File: src/rtl/adder_share_arbiter.sv
// Round-robin sharing of one valid/ready adder between N_REQ requesters.
// An in-order tag FIFO steers each returning sum to the requester that issued it.
module adder_share_arbiter #(
  parameter int N_REQ     = 4,
  parameter int WIDTH     = 4,
  parameter int TAG_DEPTH = 4
) (
  input  logic                   clk,
  input  logic                   rst,
  input  logic [N_REQ-1:0]       req_vld,
  output logic [N_REQ-1:0]       req_rdy,
  input  logic [N_REQ*WIDTH-1:0] req_a,
  input  logic [N_REQ*WIDTH-1:0] req_b,
  output logic                   a_vld,
  input  logic                   a_rdy,
  output logic [WIDTH-1:0]       a_data,
  output logic                   b_vld,
  input  logic                   b_rdy,
  output logic [WIDTH-1:0]       b_data,
  input  logic                   sum_vld,
  output logic                   sum_rdy,
  input  logic [WIDTH:0]         sum_data,
  output logic [N_REQ-1:0]       rsp_vld,
  input  logic [N_REQ-1:0]       rsp_rdy,
  output logic [WIDTH:0]         rsp_data
);

  localparam int IDW = (N_REQ > 1) ? $clog2(N_REQ) : 1;
  localparam int PW  = (TAG_DEPTH > 1) ? $clog2(TAG_DEPTH) : 1;
  localparam int CW  = $clog2(TAG_DEPTH + 1);

  typedef enum logic [0:0] {IDLE = 1'b0, ISSUE = 1'b1} state_t;

  state_t           state;
  logic             a_done;
  logic             b_done;
  logic [WIDTH-1:0] a_reg;
  logic [WIDTH-1:0] b_reg;
  logic [IDW-1:0]   ptr;
  logic [IDW-1:0]   tag_mem [TAG_DEPTH];
  logic [PW-1:0]    wr_ptr;
  logic [PW-1:0]    rd_ptr;
  logic [CW-1:0]    count;

  logic             found;
  logic [IDW-1:0]   winner;
  logic [IDW-1:0]   idx;
  logic [WIDTH-1:0] sel_a;
  logic [WIDTH-1:0] sel_b;
  logic             a_fire;
  logic             b_fire;
  logic             completing;
  logic             slot_free;
  logic             fifo_full;
  logic             fifo_empty;
  logic             grant;
  logic             pop;
  logic [IDW-1:0]   head;

  // Round-robin search starting just after the last winner; later hits never override the first.
  always_comb begin
    found  = 1'b0;
    winner = '0;
    idx    = '0;
    for (int k = 1; k <= N_REQ; k++) begin
      idx = IDW'((int'(ptr) + k) % N_REQ);
      if (!found && req_vld[idx]) begin
        found  = 1'b1;
        winner = idx;
      end else begin
        winner = winner;
      end
    end
  end

  // Operand mux for the winning requester.
  always_comb begin
    sel_a = '0;
    sel_b = '0;
    for (int i = 0; i < N_REQ; i++) begin
      if (IDW'(i) == winner) begin
        sel_a = req_a[i*WIDTH +: WIDTH];
        sel_b = req_b[i*WIDTH +: WIDTH];
      end else begin
        sel_a = sel_a;
        sel_b = sel_b;
      end
    end
  end

  assign a_vld      = ~rst & (state == ISSUE) & ~a_done;
  assign b_vld      = ~rst & (state == ISSUE) & ~b_done;
  assign a_data     = a_reg;
  assign b_data     = b_reg;
  assign a_fire     = a_vld & a_rdy;
  assign b_fire     = b_vld & b_rdy;
  assign completing = (a_done | a_fire) & (b_done | b_fire);
  assign slot_free  = (state == IDLE) | ((state == ISSUE) & completing);
  // Fullness is judged before any same-cycle pop so push never depends on the return path.
  assign fifo_full  = (count == CW'(TAG_DEPTH));
  assign fifo_empty = (count == CW'(0));
  assign grant      = ~rst & slot_free & ~fifo_full & found;
  assign head       = tag_mem[rd_ptr];
  assign sum_rdy    = ~rst & ~fifo_empty & rsp_rdy[head];
  assign pop        = sum_vld & sum_rdy;
  assign rsp_data   = (~rst & ~fifo_empty) ? sum_data : '0;

  // Grant strobe to the winner and result valid to the head-tag owner.
  always_comb begin
    req_rdy = '0;
    rsp_vld = '0;
    if (grant) begin
      req_rdy[winner] = 1'b1;
    end else begin
      req_rdy = '0;
    end
    if (~rst & ~fifo_empty) begin
      rsp_vld[head] = sum_vld;
    end else begin
      rsp_vld = '0;
    end
  end

  // Issue FSM, operand register, round-robin pointer and tag FIFO.
  always_ff @(posedge clk) begin
    if (rst) begin
      state  <= IDLE;
      a_done <= 1'b0;
      b_done <= 1'b0;
      a_reg  <= '0;
      b_reg  <= '0;
      ptr    <= IDW'(N_REQ - 1);
      wr_ptr <= '0;
      rd_ptr <= '0;
      count  <= '0;
      for (int i = 0; i < TAG_DEPTH; i++) begin
        tag_mem[i] <= '0;
      end
    end else begin
      if (grant) begin
        state  <= ISSUE;
        a_reg  <= sel_a;
        b_reg  <= sel_b;
        a_done <= 1'b0;
        b_done <= 1'b0;
        ptr    <= winner;
      end else if (state == ISSUE) begin
        if (completing) begin
          state  <= IDLE;
          a_done <= 1'b0;
          b_done <= 1'b0;
        end else begin
          if (a_fire) a_done <= 1'b1;
          if (b_fire) b_done <= 1'b1;
        end
      end
      if (grant) begin
        tag_mem[wr_ptr] <= winner;
        wr_ptr          <= wr_ptr + PW'(1);
      end
      if (pop) begin
        rd_ptr <= rd_ptr + PW'(1);
      end
      if (grant & ~pop) begin
        count <= count + CW'(1);
      end else if (pop & ~grant) begin
        count <= count - CW'(1);
      end
    end
  end

endmodule

File: config.mk
export PLATFORM = ihp-sg13g2
export DESIGN_NAME = adder_share_arbiter
export DESIGN_NICKNAME = d
export VERILOG_FILES = /design/src/rtl/adder_share_arbiter.sv
export SDC_FILE = /design/constraint.sdc
export NUM_CORES = 1
export LEC_CHECK = 0
export CAP_MARGIN = 20
export CORE_UTILIZATION = 60
export DETAILED_ROUTE_END_ITERATION = 12
export DONT_BUFFER_PORTS = 1
export PLACE_DENSITY = 0.78
export SYNTH_ARGS = -nofsm -noshare
export SYNTH_HDL_FRONTEND = slang
export SYNTH_SLANG_ARGS = --single-unit
export TNS_END_PERCENT = 5
File: constraint.sdc
create_clock -name clk -period 2.7 [get_ports clk]
set_clock_uncertainty 0.05 [all_clocks]
set_input_delay 0 -clock clk [delete_from_list [all_inputs] [get_ports clk]]
set_output_delay 0 -clock clk [all_outputs]
set_load 0.01 [all_outputs]
Yosys cells after proc, flatten, opt, wreduce, memory -nomap -nowiden
Memories as Yosys holds them, arrays and structs flattened. A register that Yosys moved wholly into a read port is not among the register bits.
Index checks and enable logic that the tools add are counted.
{ "totals": {"elab_cells": 126, "memories": 1, "ramBits": 8, "ff_bits": 20, "inputBits": 50, "out_inout_bits": 24} }
{ "classes": {"order_cmp": 8, "mux": 52, "n_reduce_logical": 17, "bitwise_logic": 27, "n_addsub": 8, "n_eq_ne": 4} }
{ "memory_table": {"columns": ["name", "words", "width", "read_ports", "rd_ports_with_merged_regs", "wr", "line", "source"], "rows": [
  ["tag_mem", 4, 2, 1, 1, 4, "40", "logic [IDW-1:0] tag_mem [TAG_DEPTH];"]
]} }
{ "op_table": {"columns": ["op", "count"], "rows": [
  ["4-bit 2-to-1 mux", 10],
  ["1-bit 2-to-1 mux", 24],
  ["2-bit by 3-bit < comparator with 1-bit output, second input constant", 6],
  ["2-bit 2-to-1 mux", 8],
  ["1-bit AND", 15],
  ["1-bit binary-select mux with 2-bit select", 5],
  ["2-bit by 1-bit adder with 2-bit output, second input constant", 4],
  ["1-bit NOT", 8],
  ["3-bit 2-to-1 mux", 2],
  ["2-bit nonzero test", 3],
  ["1-bit logical AND", 5],
  ["5-bit 2-to-1 mux", 1],
  ["2-bit adder, second input constant", 2],
  ["4-bit AND", 1],
  ["1-bit demux with 2-bit select", 2],
  ["2-bit == test, first input constant", 2],
  ["2-bit by 1-bit greater-or-equal comparator with 1-bit output, second input constant", 2],
  ["2-bit AND reduction", 2],
  ["2-bit OR reduction", 2],
  ["3-bit by 1-bit adder with 3-bit output, second input constant", 1],
  ["3-bit == test, second input constant", 1],
  ["1-bit zero test", 3],
  ["3-bit zero test", 1],
  ["1-bit OR", 3],
  ["other kinds (3)", 3]
]} }

Longest topological paths before layout
Gate-level depths: netlist (run 1).
{ "logic_depth": {"word_depth": 19, "mapped_depth": 8, "depth_no_buf": 6} }

Worst setup path before layout (run 1)
OpenSTA, ideal clock, no wires.
{ "synth_timing": {"path_kind": "register to register", "from": "register (tool-made name)", "to": "register count[1]", "setup_time_ns": 0.122, "period_less_slack_ns": 1.391, "arrival_ns": 1.219, "path_slack_ns": 1.309, "required_time_ns": 2.528, "path_buffers": 0, "stages_incl_launch_ff": 7, "cell_sequence": "dfrbpq_1 mux4_1 mux4_1 and3_1 o21ai_1 o21ai_1 mux2_1"} }
{ "synth_rtl": {"columns": ["item", "line", "source"], "rows": [
  ["end signal, assigned", "165", "count <= count + CW'(1);"],
  ["end signal, assigned", "167", "count <= count - CW'(1);"],
  ["end, declared", "43", "logic [CW-1:0] count;"]
]} }

Worst setup path after layout (run 1)
{ "layout_timing": {"from": "register ptr[1]", "to": "register b_reg[1] (netlist: b_data[1])"} }
{ "layout_via": {"elab_chain_len": 18, "elab_cells_between_ends": 35, "classes_between": "4 x add/sub; 3 x eq/ne; 20 x mux; 1 x bitwise; 7 x reduce/logical"} }
{ "layout_lines": {"columns": ["item", "line", "source"], "rows": [
  ["start, declared", "39", "logic [IDW-1:0] ptr;"],
  ["start signal, assigned", "132", "ptr <= IDW'(N_REQ - 1);"],
  ["start signal, assigned", "146", "ptr <= winner;"],
  ["2-bit by 1-bit adder with 2-bit output", "66", "idx = IDW'((int'(ptr) + k) % N_REQ);"],
  ["1-bit binary-select mux with 2-bit select", "67", "if (!found && req_vld[idx]) begin"],
  ["1-bit 2-to-1 mux (not written as such)", "67", null],
  ["1-bit 2-to-1 mux", "67", null],
  ["1-bit zero test", "67", null],
  ["1-bit logical AND", "67", null],
  ["1-bit 2-to-1 mux", "67", null],
  ["1-bit zero test", "67", null],
  ["1-bit logical AND", "67", null],
  ["1-bit 2-to-1 mux", "67", null],
  ["1-bit zero test", "67", null],
  ["1-bit logical AND", "67", null],
  ["2-bit 2-to-1 mux", "67", null],
  ["2-bit zero test", "81", "if (IDW'(i) == winner) begin"],
  ["4-bit 2-to-1 mux (4 in series)", "81", null],
  ["end signal, assigned", "143", "b_reg <= sel_b;"],
  ["end, declared", "38", "logic [WIDTH-1:0] b_reg;"]
]} }
Parallel ways exist; a longest one is shown, timed or not. The select of a mux whose other input is x is not followed.
A chain may end at the register's enable or synchronous reset.

==> impl_metrics.csv, run 1 <==
group,metric,value,unit
run_status,status,"completed",
timing,hold_viol,0,
global_route,grt_use_total,7.64,%
timing,worst_pin_slew,0.564,ns
critical_path,reg2reg_from,"ptr[1]$_SDFFE_PP1P_",
timing,finalWorstSetupSlack,0.901,ns
critical_path,worstSetupEndpointType,"flop",
drt,avgViaCountPerCell,6.23,
critical_path,worstSetupPathType,"flop to flop",
critical_path,rrSetupSlack,0.90,ns
yosys,netlist_area,3380,sq um
power_and_ir_drop,p_comb_share,14.4,%
cells_and_area,antenna_cells,0,
drt,drt-initial-drc-count,139,
clock_network,clock-sinks,30,
drt,ant_nets,0,
clock_network,numCtsBuffers,9,
timing,rsz0062_at_grt,"false",
clock_network,path_clk_slew,0.04,ns
min_path,hold_path_class,"input pin to flop",
global_route,grt_pass1_vias,1495,
floorplan,dieArea,12100,sq um
drt,wl_per_cell,28.4,microns
cells_and_area,syn_to_final_growth,11.7,%
global_route,antenna_found_initial,0,
clock_network,cts.repair.resized,0,
power_and_ir_drop,power_density,273,nW/um^2
cells_and_area,nFillCells,263,
cells_and_area,final_cell_mix,"dfrbpq_1, tiehi, nand2_1, nor2_1",
flow_run,maxCapViolations,0,
floorplan,num_io_pins,74,
critical_path,critPathLaunchType,"flop",
yosys,synth.avg_cell_area,17.0,sq um
placement,dp_slack,0.911,ns
floorplan,tapCellCount,0,
yosys,ys_types,30,
global_route,grt_max_degree,29,
timing,final.min_clock_period,1.80,ns
critical_path,crit_fanout,8,
critical_path,required,2.74,ns
yosys,synth.area.top_cells,"dfrbpq_1, mux4_1, mux2_1",
clock_network,clk_latency,0.21,ns
drt,drt-total-wl,6.91,mm
timing,maxSlewHeadroom,77.5,%
timing,finalSetupViolCount,0,
floorplan,core-area,5340,sq um
clock_network,clock_path_buffers,2,
power_and_ir_drop,p_clk_share,22.2,%
critical_path,cp.arrival,1.84,ns
yosys,synthSimpleGateAreaFrac,25.7,%
floorplan,num_rows,19,
yosys,synth-compound-area-share,8.04,%
yosys,synthCells,199,
power_and_ir_drop,ir_drop,2380,uV
yosys,ys_seq_area_share,43.4,%
floorplan,die_w,110,microns
clock_network,cts_tree,"built",
yosys,muxShareOfSynthArea,17.7,%
global_route,grt_pass1_wl,10.0,mm
critical_path,rr_worst_depth,7,
global_route,gr-total-overflow,0,
drt,dr.pass1.iters,4,
power_and_ir_drop,power.share.switching,19.0,%
drt,vias,1513,
timing,slew_viol_final,0,
timing,max_freq,556,MHz
yosys,synth_comb_area_leader,"simple AND/OR/NAND/NOR gates",
yosys,synthXorXnorAreaFrac,1.29,%
yosys,synth-seq-cells,30,
power_and_ir_drop,internal_power,835,uW
cells_and_area,drive_gt1_share,4.12,%
power_and_ir_drop,switchingPower,196,uW
timing,setup_tns,0,ns
power_and_ir_drop,power_frac_seq,63.4,%
yosys,synth.top_cell.area_share,43.4,%
power_and_ir_drop,p_leak,0.113,uW
cells_and_area,layout.nets,293,
critical_path,r2r_end,"b_data[1]$_SDFFE_PP0P_",
yosys,synth.largest_area_cell,"dfrbpq_1",
placement,globalplace.congestion,0.607,
floorplan,start_util,63.3,%
timing,drv_fanout,0,
placement,dp.cells,224,
placement,port_buffers,0,
min_path,whs_path_depth,4,
placement,post-dp-hpwl,5.36,mm
drt,drcViolationCount,0,
min_path,timing.hold.worst_endpoint,"a_done$_SDFFE_PP0P_",
clock_network,cts_htree_levels,3,
timing,timing.final.crit_share,66.6,%
timing,holdWs,0.0121,ns
yosys,synth_warnings,1,
floorplan,die_h,110,microns
min_path,min-delay-start,"b_rdy",
clock_network,cts_root_buffer,"buf_4",
cells_and_area,instances_no_fill,243,
## how the worst max path moves through the flow
| stage | slack [ns] | from | to | cells past startpoint |
|---|---|---|---|---|
| 6_report | 0.90 | ptr[1]$_SDFFE_PP1P_ | b_data[1]$_SDFFE_PP0P_ | 7 |
| 5_1_grt | 0.79 | ptr[1]$_SDFFE_PP1P_ | a_data[0]$_SDFFE_PP0P_ | 7 |
| 4_1_cts | 0.89 | ptr[1]$_SDFFE_PP1P_ | b_data[1]$_SDFFE_PP0P_ | 7 |
| 3_5_place_dp | 0.91 | ptr[1]$_SDFFE_PP1P_ | a_data[0]$_SDFFE_PP0P_ | 7 |
| 3_3_place_gp | 0.97 | ptr[1]$_SDFFE_PP1P_ | a_data[0]$_SDFFE_PP0P_ | 7 |
| 2_1_floorplan | 1.31 | flop | count[1]$_SDFFE_PP0P_ | 6 |
## synth_stat cells
cell type / number
mux2_1: 10
buf_1: 5
a21o_1: 2
a22oi_1: 3
mux4_1: 11
nand4_1: 1
nand2_1: 22
a221oi_1: 1
nand2b_1: 12
nor2_2: 1
tiehi: 1
or2_1: 4
or3_1: 1
a21oi_1: 11
o21ai_1: 11
and4_1: 1
xor2_1: 1
nand3_1: 6
nor3_1: 7
nor2_1: 16
inv_1: 8
xnor2_1: 2
nor2b_1: 12
nor4_1: 1
buf_2: 3
buf_4: 1
dfrbpq_1: 30
and3_1: 5
nand3b_1: 2
and2_1: 8
## power by group through the flow
stage,clock network [uW],logic [uW],registers (uW)
5_1_grt,250,160,656
6_report,229,148,654
3_5_place_dp,0,138,661
2_1_floorplan,0,123,654
4_1_cts,231,145,654
3_3_place_gp,0,132,659
## metal layers
layer | GRT usage, % | wire length [microns]
Metal2 | 21.3 | 4050
Metal3 | 10.7 | 2690
Metal4 | 0 | 166
Metal5 | 0 | 0
## per-stage QoR
step / util (%) / cell area (sq um) / total power [uW]
finish: 70.7 / 3780 / 1030
global route: 70.7 / 3780 / 1070
CTS: 70.1 / 3740 / 1030
detailed placement: 66.5 / 3550 / 798
global placement: 66.5 / 3550 / 791
floorplan: - / 3590 / 777
## registers in the layout, summed over array words and instances (netlist names), named ones only
| name | count |
|---|---|
| tag_mem | 8 |
| a_data | 4 |
| b_data | 4 |
| count | 3 |
| ptr | 2 |
| rd_ptr | 2 |
| wr_ptr | 2 |
| a_done | 1 |
| b_done | 1 |
| state | 1 |
## logic make-up (layout without fill, tap and decap cells)
family / Yosys count / in the layout
DFF: 30 / 30
muxes: 21 / 21
AOI/OAI and AO/OA: 28 / 28
and+or+nand+nor: 99 / 99
buffers and inverters: 17 / 32
other: 1 / 30
xor gates and xnor gates: 3 / 3
## final cells by class
cell class	instances	area (sq um)	share of cell area (%)
multi-input cells	151	1790	47.2
tie cells	30	218	5.76
flip-flops and latches	30	1470	38.9
inverters	8	43.5	1.15
repair buffers	13	122	3.22
clock inverters	2	10.9	0.288
clock buffers	9	131	3.46
## worst max-delay path, cell delays in order, from the launching register on
cell      delay (ns)
dfrbpq_1        0.23
nand2b_1        0.12
a21o_1          0.14
a221oi_1        0.46
buf_1           0.30
mux4_1          0.28
nand2_1         0.05
a21oi_1         0.05
## timing repair
| action | 4_1_cts | 5_1_grt |
|---|---|---|
| setup buffers | 0 | 0 |
| hold buffers | 3 | 0 |
| hold endpoints to repair | 30 | 0 |
(Power assumes the default switching activity.)
==> run 2, diff against run 1 <==
--- a/config.mk
+++ b/config.mk
@@ -6,10 +6,10 @@
 export NUM_CORES = 1
 export LEC_CHECK = 0
 export CAP_MARGIN = 20
-export CORE_UTILIZATION = 60
+export CORE_UTILIZATION = 56
 export DETAILED_ROUTE_END_ITERATION = 12
 export DONT_BUFFER_PORTS = 1
-export PLACE_DENSITY = 0.78
+export PLACE_DENSITY = 0.77
 export SYNTH_ARGS = -nofsm -noshare
 export SYNTH_HDL_FRONTEND = slang
 export SYNTH_SLANG_ARGS = --single-unit
==> constraint.sdc (replaced) <==
create_clock -name clk -period 1.6 [get_ports clk]
set_clock_uncertainty 0.05 [all_clocks]
set_input_delay 0 -clock clk [delete_from_list [all_inputs] [get_ports clk]]
set_output_delay 0 -clock clk [all_outputs]
set_load 0.01 [all_outputs]
==> impl_metrics.csv, run 2 (synthesized netlist as in run 1, its figures left out) <==
group,metric,value,unit
cells_and_area,syn_to_final_growth,11.5,%
clock_network,clock_path_buffers,2,
drt,ant_nets,0,
global_route,grt_max_degree,29,
cells_and_area,drive_gt1_share,4.53,%
global_route,gr-total-overflow,0,
cells_and_area,antenna_cells,0,
global_route,grt_use_total,6.55,%
critical_path,crit_chain,"mux4_1, mux4_1, and3_1, o21ai_1, o21ai_1, mux2_1",
timing,max_freq,675,MHz
run_status,status,"completed",
clock_network,cts_root_buffer,"buf_4",
floorplan,die_h,113,microns
clock_network,cts_tree,"built",
placement,dp_slack,0.124,ns
global_route,grt_pass1_vias,1459,
clock_network,cts_htree_levels,3,
flow_run,maxCapViolations,0,
cells_and_area,largest_reg_flops,8,
clock_network,cts_setup_buffers,0,
drt,vias,1401,
global_route,grt_pass1_wl,9.04,mm
drt,drcViolationCount,0,
critical_path,required,1.65,ns
drt,drt-initial-drc-count,91,
drt,drt-total-wl,5.83,mm
critical_path,slowest_stage,"mux4_1",
clock_network,cts.repair.resized,0,
timing,final.min_clock_period,1.48,ns
placement,port_buffers,0,
floorplan,dieArea,12700,sq um
clock_network,clk_latency,0.21,ns
timing,setup_tns,0,ns
min_path,hold_path_class,"input pin to flop",
timing,maxSlewHeadroom,86.8,%
global_route,antenna_found_initial,0,
cells_and_area,largest_register,"tag_mem",
placement,dp.cells,226,
placement,globalplace.congestion,0.573,
power_and_ir_drop,power_density,457,nW/um^2
floorplan,tapCellCount,0,
critical_path,worstSetupPathType,"flop to flop",
drt,wl_per_cell,24.0,microns
timing,slew_viol_final,0,
timing,worst_pin_slew,0.332,ns
timing,timing.final.crit_share,92.6,%
floorplan,num_io_pins,74,
critical_path,critPathLaunchType,"flop",
clock_network,numCtsBuffers,9,
timing,hold_viol,0,
timing,finalSetupViolCount,0,
floorplan,start_util,57.9,%
floorplan,core-area,5840,sq um
floorplan,num_rows,20,
drt,dr.pass1.iters,4,
timing,drv_fanout,0,
placement,post-dp-hpwl,4.58,mm
critical_path,cpPeakStageDelay,0.31,ns
power_and_ir_drop,p_leak,0.145,uW
cells_and_area,layout.nets,293,
cells_and_area,final_cell_mix,"dfrbpq_1, tiehi, nand2_1, nor2_1",
drt,avgViaCountPerCell,5.77,
clock_network,clock-sinks,30,
timing,rsz0062_at_grt,"false",
timing,finalWorstSetupSlack,0.119,ns
critical_path,worstSetupEndpointType,"flop",
power_and_ir_drop,ir_drop,2130,uV
cells_and_area,instances_no_fill,243,
floorplan,die_w,113,microns
clock_network,path_clk_slew,0.04,ns
critical_path,crit_fanout,5,
critical_path,cp.arrival,1.53,ns
-- run 2: changes by cell type in the layout (fill, tap and decap cells not counted), sizes merged --
cell	before	now
buf	19	20
dlygate4sd3	3	2
-- run 2: final timing paths --
path	start	to	slack, ns	cells after the start
max	flop	count[1]$_SDFFE_PP0P_	0.12	6
min	sum_vld	flop	0.01	3
max reg2reg	flop	count[1]$_SDFFE_PP0P_	0.12	6
min reg2reg	b_data[2]$_SDFFE_PP0P_	b_data[2]$_SDFFE_PP0P_	0.28	2
-- run 2: per-stage QoR --
stage	util [%]	cell area [sq um]	total power (uW)	hold WS [ns]
after floorplan	-	3590	1310	0.0165
after global placement	61.1	3570	1340	0.0240
after detailed placement	61.1	3570	1340	0.0239
after CTS	64.1	3740	1730	0.00638
after global routing	64.6	3770	1790	0.00875
final	64.6	3770	1720	0.0118
-- run 2: final cells by class --
cell class	instances	area [sq um]
tie	30	218
sequential	30	1470
clock inverter	2	10.9
multi-input combinational	151	1790
fill	301	2070
timing repair buffer	13	114
clock buffer	9	131
inverter	8	43.5
-- run 2: per-layer routing --
metal | wire length, microns | up-vias | GRT usage (%)
Metal2 | 2850 | 605 | 15.2
Metal1 | - | 784 | -
Metal3 | 2910 | 12 | 11.4
Metal5 | 0 | - | 0
Metal4 | 61 | 0 | 0
-- run 2: power breakdown --
| part | internal, uW | switching, uW |
|---|---|---|
| Clock | 209 | 175 |
| Sequential | 1070 | 29.9 |
| Combinational | 127 | 111 |
-- run 2: critical path: cells and delay by family, from the launching register on --
family | cells | cell delay (ns)
AOI/OAI and AO/OA | 2 | 0.17
muxes | 3 | 0.74
DFF | 1 | 0.22
and+or+nand+nor | 1 | 0.18
-- run 2: what timing repair did --
action / in CTS / in global routing
hold endpoints to repair: 30 / 0
endpoints found under the setup margin: 0 / 0
hold buffers: 2 / 0
